<file path="src/rtl/control_pkg.sv">
// Shared types for the bus CPU control sequencer: control word layout, opcodes and T-state constants.
package control_pkg;

    localparam int STEP_W = 3;

    typedef enum logic [3:0] {
        OP_NOP = 4'h0,
        OP_LDA = 4'h1,
        OP_ADD = 4'h2,
        OP_SUB = 4'h3,
        OP_STA = 4'h4,
        OP_LDI = 4'h5,
        OP_JMP = 4'h6,
        OP_JC  = 4'h7,
        OP_JZ  = 4'h8,
        OP_OUT = 4'hE,
        OP_HLT = 4'hF
    } opcode_e;

    typedef struct packed {
        logic pc_out;
        logic pc_inc;
        logic pc_load;
        logic mar_in;
        logic ram_out;
        logic ram_in;
        logic ir_in;
        logic ir_out;
        logic a_in;
        logic a_out;
        logic b_in;
        logic alu_out;
        logic alu_sub;
        logic flags_in;
        logic out_in;
        logic halt;
    } ctrl_t;

    localparam logic [STEP_W-1:0] T0 = 3'd0;
    localparam logic [STEP_W-1:0] T1 = 3'd1;
    localparam logic [STEP_W-1:0] T2 = 3'd2;
    localparam logic [STEP_W-1:0] T3 = 3'd3;
    localparam logic [STEP_W-1:0] T4 = 3'd4;

    // Control word presented for as long as the CPU stays halted.
    localparam ctrl_t CTRL_HALT_ONLY = ctrl_t'(16'h0001);

endpackage

</file>
<file path="src/rtl/microcode_rom.sv">
// Combinational microcode table: (T-state, opcode, flags) -> control word and last-step marker.
module microcode_rom
    import control_pkg::*;
#(
    parameter int OPCODE_W = 4
) (
    input  logic [STEP_W-1:0]   step,
    input  logic [OPCODE_W-1:0] opcode,
    input  logic                carry_flag,
    input  logic                zero_flag,
    output ctrl_t               ctrl,
    output logic                last_step
);

    opcode_e op;
    assign op = opcode_e'(opcode[3:0]);

    always_comb begin
        ctrl      = '0;
        last_step = 1'b0;
        case (step)
            T0: begin
                ctrl.pc_out = 1'b1;
                ctrl.mar_in = 1'b1;
            end
            T1: begin
                ctrl.ram_out = 1'b1;
                ctrl.ir_in   = 1'b1;
                ctrl.pc_inc  = 1'b1;
            end
            T2: begin
                // T2 always runs, even when the opcode leaves it empty.
                last_step = 1'b1;
                case (op)
                    OP_LDA, OP_ADD, OP_SUB, OP_STA: begin
                        ctrl.ir_out = 1'b1;
                        ctrl.mar_in = 1'b1;
                        last_step   = 1'b0;
                    end
                    OP_LDI: begin
                        ctrl.ir_out = 1'b1;
                        ctrl.a_in   = 1'b1;
                    end
                    OP_JMP: begin
                        ctrl.ir_out  = 1'b1;
                        ctrl.pc_load = 1'b1;
                    end
                    OP_JC: begin
                        ctrl.ir_out  = carry_flag;
                        ctrl.pc_load = carry_flag;
                    end
                    OP_JZ: begin
                        ctrl.ir_out  = zero_flag;
                        ctrl.pc_load = zero_flag;
                    end
                    OP_OUT: begin
                        ctrl.a_out  = 1'b1;
                        ctrl.out_in = 1'b1;
                    end
                    OP_HLT: begin
                        ctrl.halt = 1'b1;
                    end
                    default: begin
                    end
                endcase
            end
            T3: begin
                last_step = 1'b1;
                case (op)
                    OP_LDA: begin
                        ctrl.ram_out = 1'b1;
                        ctrl.a_in    = 1'b1;
                    end
                    OP_ADD, OP_SUB: begin
                        ctrl.ram_out = 1'b1;
                        ctrl.b_in    = 1'b1;
                        last_step    = 1'b0;
                    end
                    OP_STA: begin
                        ctrl.a_out  = 1'b1;
                        ctrl.ram_in = 1'b1;
                    end
                    default: begin
                    end
                endcase
            end
            T4: begin
                last_step = 1'b1;
                if (op == OP_ADD || op == OP_SUB) begin
                    ctrl.alu_out  = 1'b1;
                    ctrl.a_in     = 1'b1;
                    ctrl.flags_in = 1'b1;
                    ctrl.alu_sub  = (op == OP_SUB);
                end
            end
            default: begin
                last_step = 1'b1;
            end
        endcase
    end

endmodule

</file>
<file path="src/rtl/control_sequencer.sv">
// T-state counter, sticky halt latch and reset gating around the microcode ROM.
// Build option: CTRL_EARLY_END_EN returns to T0 right after an instruction's last useful step.
module control_sequencer
    import control_pkg::*;
#(
    parameter int OPCODE_W  = 4,
    parameter int NUM_STEPS = 5
) (
    input  logic                         clk,
    input  logic                         rst,
    input  logic [OPCODE_W-1:0]          opcode,
    input  logic                         carry_flag,
    input  logic                         zero_flag,
    output ctrl_t                        ctrl,
    output logic [$clog2(NUM_STEPS)-1:0] step,
    output logic                         halted
);

    localparam int SW     = $clog2(NUM_STEPS);
    localparam int CTRL_W = $bits(ctrl_t);
    localparam logic [SW-1:0] LAST_STEP = SW'(NUM_STEPS - 1);

    logic [SW-1:0] step_reg, step_next;
    logic          halted_reg, halted_next;
    ctrl_t         rom_ctrl;
    logic          rom_last;
    logic          wrap;

    microcode_rom #(
        .OPCODE_W(OPCODE_W)
    ) u_rom (
        .step      (step_reg),
        .opcode    (opcode),
        .carry_flag(carry_flag),
        .zero_flag (zero_flag),
        .ctrl      (rom_ctrl),
        .last_step (rom_last)
    );

`ifdef CTRL_EARLY_END_EN
    assign wrap = rom_last || (step_reg == LAST_STEP);
`else
    logic unused_rom_last;
    assign unused_rom_last = rom_last;
    assign wrap = (step_reg == LAST_STEP);
`endif

    always_comb begin
        step_next   = step_reg;
        halted_next = halted_reg;
        if (!halted_reg) begin
            // HLT T2 latches halt and leaves step parked at T2.
            if (rom_ctrl.halt) begin
                halted_next = 1'b1;
            end else if (wrap) begin
                step_next = '0;
            end else begin
                step_next = step_reg + SW'(1);
            end
        end
    end

    always_ff @(posedge clk or negedge rst) begin
        if (!rst) begin
            step_reg   <= '0;
            halted_reg <= 1'b0;
        end else begin
            step_reg   <= step_next;
            halted_reg <= halted_next;
        end
    end

    // Reset masks the control word combinationally so no strobe escapes mid-instruction.
    logic [CTRL_W-1:0] ctrl_raw, ctrl_gated;
    assign ctrl_raw = halted_reg ? CTRL_HALT_ONLY : rom_ctrl;

    genvar gi;
    generate
        for (gi = 0; gi < CTRL_W; gi++) begin : g_gate
            assign ctrl_gated[gi] = rst & ctrl_raw[gi];
        end
    endgenerate

    assign ctrl   = ctrl_t'(ctrl_gated);
    assign step   = step_reg;
    assign halted = halted_reg;

endmodule
</file>
<file path="config.mk">
export PLATFORM = asap7
export DESIGN_NAME = control_sequencer
export DESIGN_NICKNAME = d
export VERILOG_FILES = /design/src/rtl/control_pkg.sv /design/src/rtl/microcode_rom.sv /design/src/rtl/control_sequencer.sv
export SDC_FILE = /design/constraint.sdc
export NUM_CORES = 1
export LEC_CHECK = 0
export ABC_AREA = 1
export BUFFER_PORTS_ARGS = -buffer_cell BUFx2_ASAP7_75t_R
export CORE_MARGIN = 1.5
export CORE_UTILIZATION = 35
export CORNER = BC
export CTS_BUF_LIST = BUFx4_ASAP7_75t_R BUFx8_ASAP7_75t_R
export DETAILED_ROUTE_END_ITERATION = 7
export PLACE_DENSITY = 0.71
export SLEW_MARGIN = 30
export SYNTH_ARGS = -nofsm -noshare
export SYNTH_HDL_FRONTEND = slang
export SYNTH_SLANG_ARGS = --single-unit
</file>
<file path="constraint.sdc">
# times in ps, capacitances in fF
create_clock -name clk -period 360 [get_ports clk]
set_input_delay 36 -clock clk [delete_from_list [all_inputs] [get_ports clk]]
set_output_delay 36 -clock clk [all_outputs]
set_load 0.5 [all_outputs]
</file>
==> results.md, run 1 <==
Status:
- The run finished with clean final reports.

Worst hold path:
- The tightest min-delay check is of the input port to asynchronous set/reset pin type.

Route:
- The count of TritonRoute iterations in the first routing pass is 2.
- In the final routing, the length of wire on M2 measures 76 um.
- The routed design uses 22 um of M4 wire.
- The routed length on M3 is 98 um.
- The routed wirelength normalized by instance count is 1.32 um.
- The via total after detailed routing is 787.
- After detailed routing, the number of remaining DRC violations is 0.
- The remaining antenna violation count after routing is 0.
- After detailed routing, the total wire length is 208 um.
- The number of design-rule violations left by the first detailed-router iteration is 11.
- The per-cell via count in the routed design is 4.98.

Critical path:
- The worst-case reg-to-reg path depth is 6.
- The maximum fanout along the worst path is 7.
- The cell type of the slowest stage on the worst timing path is DFFASRHQNx1_ASAP7_75t_R.
- The worst register-to-register path ends at step[1].
- The capture point of the critical path is ctrl[6].
- The first element of the critical path is step[1].
- The signal on the critical path passes through INVx8, NAND3x1, NOR2x2, NAND2x1, OAI21x1, BUFx2.
- The critical register-to-register path startpoint is step[1].
- The worst setup path is launched from a flip-flop.
- The endpoint arrival time on the critical path is 192 ps.
- The register-to-register setup slack is 201 ps.
- In this design, the stage delay of the slowest critical-path cell is 68 ps.
- The worst setup path category is flip-flop to output port.
- The data required time at the worst endpoint is 324 ps.
- The endpoint kind of the worst setup timing path is an output port.

Place:
- The post-placement setup slack is 168 ps.
- The congestion estimate from routability-driven global placement came to 0.514.
- The number of instances in the placed design is 154.
- The post-DP HPWL is 183 um.
- Input and output buffers added on the ports amount to 27.

Synth:
- Counting flops and latches in the post-synthesis netlist gives 4.
- The synthesized-area fraction occupied by ao, oa, aoi and oai cells is 0.147.
- The flip-flop cell with the highest count after synthesis is DFFASRHQNx1_ASAP7_75t_R.
- After synthesis, the largest family of logic cells by area is simple AND/OR/NAND/NOR gates.
- Of the total synthesized cell area, the portion taken by AND, OR, NAND and NOR gates is 0.533.
- The mean instance size in the synthesized netlist is 0.110 um2.
- The netlist uses 26 different library cells.
- The share of flip-flops with an asynchronous set or reset after synthesis is 1.00.
- Of the total synthesized cell area, the portion taken by XOR and XNOR cells is 0.0160.
- The share of the Yosys chip area taken by registers is 0.151.
- Of the total synthesized cell area, the portion taken by full adders, half adders and majority gates is 0.
- For this run, the number of Yosys warnings is 1.
- The number of instances in the synthesized netlist is 91.
- The synthesized netlist occupies a cell area of 10.0 um2.

STA:
- After layout, the minimum clock period comes to 228 ps.
- Setup repair after global routing left no endpoint under its margin.
- After routing, the total negative slack on setup checks comes to 0 ps.
- Setup slack closes at 132 ps.
- Measured against its own limit, the worst slew margin works out to 0.780.
- The actual slew at the worst max-slew pin is 70.3 ps.
- The maximum clock frequency is 4.38 GHz.
- The setup skew after layout is 0.542 ps.
- The final-report hold violation count is 0.
- The period utilization is 0.634.
- The setup violation total in the final timing report is 0.
- The number of max-slew violations in the final report came to 0.

Floorplanning:
- The row count is 19.
- The initial utilization of the core area, before any placement, comes to 0.369.
- In this run the standard cell core region covers 27.1 um2.
- The die outline area is 69.7 um2.
- The horizontal die dimension is 8.35 um.
- From bottom edge to top edge, the die measures 8.35 um.
- The total I/O pin count is 28.

Clock tree:
- TritonCTS built the clock tree.
- The clock latency on the worst-skew pair is 33 ps.
- The total CTS buffers is 3.
- The deepest clock path buffer count is 2.
- The CTS H-tree depth is 1.
- The clock net in this run drives a total of 4 sinks.
- The buffer type at the clock tree root is BUFx4_ASAP7_75t_R.
- Clock-pin slew was measured on the worst setup and hold paths at 7 ps.

Global route:
- The via count of the first global-routing pass is 779.
- The first global-routing pass estimated 348 um of wire.
- The pin count of the biggest net entering global routing is 10.
- In the global route stage, overall resource usage came out at 0.0389.
- Global routing finished with a remaining overflow of 0.

Power:
- The worst vdd rail ir drop is 1.06 mV.
- The power density over the cells is 3920 nW/um2.
- For this design the static power due to leakage is 8.01 nW.
- The overall power after layout is 51.2 uW.

Final layout:
- The fill cell total of the finished layout is 160.
- Registers take 1.52 um2.
- Of the cells placed in the final design, the portion with a size suffix greater than 1 is 0.408.
- The layout net count is 130.
- The commonest non-fill, non-tap cell in the layout is BUFx2_ASAP7_75t_R.
- The repair_antennas step left the layout with diodes totalling 0.
- The final cell count without fillers is 158.
- For this run, the share of the core covered by cells in the final layout is 0.481.
- The area growth from synthesis to layout is 30.3%.
- In the layout the commonest cells are BUFx2_ASAP7_75t_R (28), NAND2x1_ASAP7_75t_R (18), NOR2x1_ASAP7_75t_R (15).
- The multi-input combinational cells in the finished layout cover a total of 6.97 um2.
- The register with the most flip-flops in the layout has 3 of them.

Flow run:
- Max-cap violations in this run came to 0.
[metal layers]
layer,global-route usage,share of wire,vias to the layer above
M1,-,-,329
M2,0.0746,0.37,410
M3,0.0787,0.47,34
M4,0.0179,0.11,14
M5,0.0182,0.048,0
M6,0,0,0
M7,0,0,-
[how the worst min path moves through the flow]
stage	cells after the start	endpoint	slack (ps)	start
finish	2	step[0]	12	rst
global route	2	step[1]	12	rst
CTS	2	step[0]	11	rst
detailed placement	1	step[1]	39	rst
global placement	1	step[1]	38	rst
floorplan	0	halted	19	rst
[power by group]
part           total, mW  switching (mW)  internal (mW)
clock             0.0261         0.00641         0.0197
sequential        0.0131               0         0.0131
combinational     0.0120         0.00754        0.00443
total             0.0512          0.0140         0.0372
[cell usage after synthesis (3+ instances only)]
library cell,instances,share of area
NAND2x1_ASAP7_75t_R,18,0.16
INVx1_ASAP7_75t_R,10,0.044
DFFASRHQNx1_ASAP7_75t_R,4,0.15
AND2x2_ASAP7_75t_R,3,0.026
NAND2x2_ASAP7_75t_R,3,0.044
NAND3x1_ASAP7_75t_R,3,0.048
OAI21x1_ASAP7_75t_R,5,0.058
NOR2x1_ASAP7_75t_R,15,0.13
AOI21x1_ASAP7_75t_R,4,0.047
INVx2_ASAP7_75t_R,3,0.017
[worst max-delay path, delay by kind of cell, from the launching register on]
family	cells	cell delay, ps
AOI/OAI and AO/OA	1	9
buffers and inverters	2	28
DFF	1	68
and+or+nand+nor	3	51
[stage by stage]
step | hold WS [ps] | instance area [um2]
4_1_cts | 10.9 | 13.0
2_1_floorplan | 19.1 | 10.1
6_report | 11.5 | 13.0
5_1_grt | 11.7 | 13.0
3_5_place_dp | 38.8 | 12.7
3_3_place_gp | 38.4 | 12.7
[area by class of cell]
cell class              instances  share of cell area
clock buffers                   3              0.0235
inverters                      16              0.0715
multi-input cells              65               0.534
flip-flops and latches          4               0.116
well taps                      38              0.0849
tie cells                       4              0.0134
repair buffers                 28               0.156
[kinds of logic (layout without fill, tap and decap cells)]
logic type	after synthesis	in the layout
flops	4	4
xor+xnor	1	1
simple gates	51	51
compound gates	13	13
other cells	1	4
buf+inv	21	47
[repair_timing]
| item | CTS | global route |
|---|---|---|
| hold endpoints to repair | 2 | 0 |
| resized for setup | 0 | 0 |
| endpoints found under the setup margin | 0 | 0 |
| setup buffers | 0 | 0 |
| hold buffers | 1 | 0 |
No activity file was read; power rests on OpenSTA's default activity.
==> run 2: changes to the inputs <==
--- a/config.mk
+++ b/config.mk
@@ -5,14 +5,14 @@
 export SDC_FILE = /design/constraint.sdc
 export NUM_CORES = 1
 export LEC_CHECK = 0
-export ABC_AREA = 1
+export ABC_AREA = 0
 export BUFFER_PORTS_ARGS = -buffer_cell BUFx2_ASAP7_75t_R
 export CORE_MARGIN = 1.5
 export CORE_UTILIZATION = 35
 export CORNER = BC
 export CTS_BUF_LIST = BUFx4_ASAP7_75t_R BUFx8_ASAP7_75t_R
 export DETAILED_ROUTE_END_ITERATION = 7
-export PLACE_DENSITY = 0.71
+export PLACE_DENSITY = 0.77
 export SLEW_MARGIN = 30
 export SYNTH_ARGS = -nofsm -noshare
 export SYNTH_HDL_FRONTEND = slang
==> constraint.sdc (replaced) <==
# times in ps, capacitances in fF
create_clock -name clk -period 190 [get_ports clk]
set_input_delay 19 -clock clk [delete_from_list [all_inputs] [get_ports clk]]
set_output_delay 19 -clock clk [all_outputs]
set_load 0.5 [all_outputs]
==> run 2 against run 1 <==
- the flow now finishes with violations (setup timing)
- worst hold slack got worse by 6.2 ps
- sequential share of layout area rose by 1.0 points
- non-clock buffer count rose by 13
- largest cell class unchanged
- area after synthesis fell by 28%
- setup slack got worse by 140 ps
==> results.md, run 2 <==
Status:
- The run finished, with violations left.
- The checks that failed: setup timing.

Final layout:
- The fraction of layout instances using a drive strength above 1 came to 0.683 (+0.274).
- The fill cell total of the finished layout was 110 (-31%).
- The flip-flop count of the largest register after layout was 3 (unchanged).
- The library cell used most frequently in the layout, excluding fill and tap cells, is BUFx2_ASAP7_75t_R.
- The layout net count was 114 (-12%).
- The final cell count without fillers is 136 (-14%).
- Compared with the post-synthesis result, the final layout area differs by 66.2%.
- The library cells used most frequently in the layout, excluding fill and tap cells, are BUFx2_ASAP7_75t_R (22), BUFx3_ASAP7_75t_R (16), AND2x2_ASAP7_75t_R (7).
- The number of antenna repair diodes is 0 (unchanged).

Critical path:
- For this design, the slowest cell found on the critical path is DFFASRHQNx1_ASAP7_75t_R.
- The signal on the critical path passes through BUFx3, INVx2, AND3x4, AND4x2, OR2x6, BUFx6f.
- STA classifies the critical path endpoint as an output port.
- The maximum single-stage delay on the critical path is 46 ps (-21 ps).
- The endpoint arrival time on the critical path is 181 ps (-11 ps).
- The maximum fanout along the worst path is 3 (-4).
- STA classifies the critical path startpoint as a flip-flop.
- The worst setup path category is flip-flop to output port.
- The data required time at the worst endpoint is 171 ps (-153 ps).

Route:
- The routed wirelength normalized by instance count is 1.49 um (+13%).
- The total routed wirelength is 203 um (-2.4%).
- The count of TritonRoute iterations in the first routing pass is 2 (unchanged).
- The per-cell via count in the routed design was 5.54 (+11%).
- The via total after detailed routing is 754 (-4.2%).
- The number of design-rule violations left by the first detailed-router iteration is 29 (+18).
- The residual DRC count is 0 (unchanged).
- The remaining antenna violation count after routing is 0 (unchanged).

Floorplanning:
- The die outline area is 56.8 um2 (-19%).
- The row count is 16 (-3).
- The height of the die is 7.54 um (-9.7%).
- The starting density of the core is 0.372 (+0.00308).
- The area of the core region is 19.4 um2 (-29%).
- The horizontal die dimension is 7.54 um (-9.7%).
- The total I/O pin count came to 28 (unchanged).

Synth:
- The area share of the leading cell type in the synthesized netlist was 0.211 (+0.0533).
- In the post-synthesis netlist, the biggest area contributors are DFFASRHQNx1_ASAP7_75t_R (21%), AND2x2_ASAP7_75t_R (8.5%), AND3x1_ASAP7_75t_R (8.5%).
- The share of flip-flops with an asynchronous set or reset after synthesis is 1.00 (unchanged).
- The sequential fraction of the synthesis area is 0.211 (+0.0591).
- The number of instances in the synthesized netlist is 62 (-32%).
- The number of warning messages in the yosys log is 1 (unchanged).
- Counting instances in the post-synthesis netlist gives the leading cell types as AND2x2_ASAP7_75t_R (7), AND3x1_ASAP7_75t_R (7), INVx1_ASAP7_75t_R (6).
- The flip-flop cell with the highest count after synthesis is DFFASRHQNx1_ASAP7_75t_R.
- Of all cell types, the one taking the most synthesized area is DFFASRHQNx1_ASAP7_75t_R.
- The mapped cell area came to 7.20 um2 (-28%).
- The mean instance size in the synthesized netlist was 0.116 um2 (+5.6%).
- The flip-flop and latch count after synthesis is 4 (unchanged).
- The number of unique standard cell types used by synthesis is 26 (unchanged).

STA:
- The final-report hold violation count is 0 (unchanged).
- The worst slew slack as a fraction of its limit is 0.895 (+0.115).
- Setup repair after global routing could not meet its margin everywhere.
- The worst setup margin is -10.3 ps (-142 ps).
- Based on the critical path, the design can be clocked at up to 4.99 GHz.
- Of the available clock period, the critical path in the final layout requires 1.05.
- The actual slew at the worst max-slew pin was 33.6 ps (-36.7 ps).
- The number of max-slew violations in the final report came to 0 (unchanged).
- The setup skew after layout was 0.391 ps (-0.151 ps).
- The time the final worst path needs with I/O delays and setup is 200 ps.
- The final-layout worst hold slack is 5.31 ps (-6.19 ps).
- The setup violation total in the final timing report is 5 (+5).

Clock tree:
- The total CTS buffers is 3 (unchanged).
- The number of clock sinks is 4 (unchanged).
- TritonCTS built the clock tree.
- The deepest clock path buffer count is 2 (unchanged).
- The clock transition at the registers of the reported paths is 7 ps (about the same).
- The root buffer cell chosen for the clock tree is BUFx4_ASAP7_75t_R.
- The clock latency on the worst-skew pair came to 33 ps (about the same).
- The CTS H-tree depth is 1 (unchanged).

Power:
- The portion of total power attributed to sequential cells is 0.182 (-0.074).
- The combinational power share came to 0.692 (+0.458).
- The leakage power figure was 7.86 nW (-1.9%).
- The clock network fraction of design power is 0.125 (-0.385).
- The switching power of the nets is 141 uW (+910%).
- The worst vdd rail ir drop is 8.93 mV (+740%).
- The proportion of total power due to net switching is 0.357 (+0.0840).
- The power density over the cells is 33100 nW/um2 (+740%).
- The internal power consumption was 255 uW (+590%).

Global route:
- The global-route track usage on M4 is 0.0215 (+0.00366).
- The first-pass GRT wire length was 336 um (-3.4%).
- The layer with the highest usage after global routing is M2.
- The via count of the first global-routing pass was 706 (-9.4%).
- The global-route usage over all layers is 0.0452 (+0.00629).
- The pin count of the biggest net entering global routing is 9 (-1).
- The total congestion overflow is 0 (unchanged).
- The M3 routing resource usage after global routing is 0.0854 (+0.00669).
- The global routing usage on M2 is 0.0894 (+0.0147).

Worst hold path:
- The min-delay analysis places its worst path in the category input port to asynchronous set/reset pin.

Place:
- The number of buffer cells added on primary ports is 27 (unchanged).
- The last weighted congestion value of the routability-driven placer is 0.497 (-3.3%).
- The post-DP HPWL is 160 um (-12%).
- The number of instances in the placed design is 122 (-21%).

Flow run:
- The total of max-cap violations is 0 (unchanged).
run 2: kinds of logic after synthesis:
kind of cell	count (synthesis)	share of synthesized area
compound gates	14	0.211
xor+xnor	3	0.0668
buf+inv	13	0.109
flops	4	0.211
other cells	1	0.00607
simple gates	27	0.397
run 2: through the flow:
step	setup slack [ps]	TNS (ps)	instance area [um2]	utilization	power, mW
after global placement	14.0	0	10.1	0.521	0.275
after detailed placement	10.9	0	10.1	0.521	0.277
after CTS	-9.51	-23.3	11.8	0.607	0.389
after floorplan	18.9	0	7.33	-	0.221
final	-10.3	-27.8	12.0	0.618	0.397
after global routing	-15.0	-63.3	12.0	0.618	0.413
run 2: worst paths after layout:
check	slack, ps	start	cells past startpoint	end
setup / recovery	-10	step[0]	6	ctrl[6]
hold / removal	5	rst	3	step[0]
setup reg to reg	43	step[2]	6	step[0]
hold reg to reg	55	halted	2	step[0]
max in group asynchronous	174	rst	3	step[2]
min in group clk	24	opcode[3]	3	halted
run 2: repair_timing:
action	4_1_cts	5_1_grt
gates resized for setup	9	6
pin swaps	8	3
endpoints found under the setup margin	8	10
hold buffers	1	0
setup buffers	9	1
endpoints found under the hold margin	4	0
run 2: layer usage:
| metal | vias to the layer above | part of all wire | wire length, um |
|---|---|---|---|
| M1 | 296 | - | - |
| M2 | 381 | 0.34 | 70 |
| M3 | 60 | 0.45 | 91 |
| M4 | 17 | 0.13 | 27 |
| M5 | 0 | 0.069 | 14 |
| M6 | 0 | 0 | 0 |
| M7 | - | 0 | 0 |
run 2: critical path, delay by kind of cell, from the launching register on:
family,cells,cell delay (ps)
buffers and inverters,3,38
and+or+nand+nor,3,63
DFF,1,46
run 2: power groups by stage:
stage | clock (mW) | combinational (mW) | sequential, mW
detailed placement | 0 | 0.198 | 0.0785
finish | 0.0496 | 0.275 | 0.0724
global route | 0.0524 | 0.287 | 0.0734
floorplan | 0 | 0.146 | 0.0754
global placement | 0 | 0.197 | 0.0777
CTS | 0.0503 | 0.266 | 0.0720
run 2: final cells by class:
class,count,area (um2),area share
multi-input cells,44,5.19,0.434
flip-flops and latches,4,1.52,0.127
inverters,8,0.408,0.0341
repair buffers,41,3.44,0.287
well taps,32,0.933,0.0780
clock buffers,3,0.306,0.0256
tie cells,4,0.175,0.0146
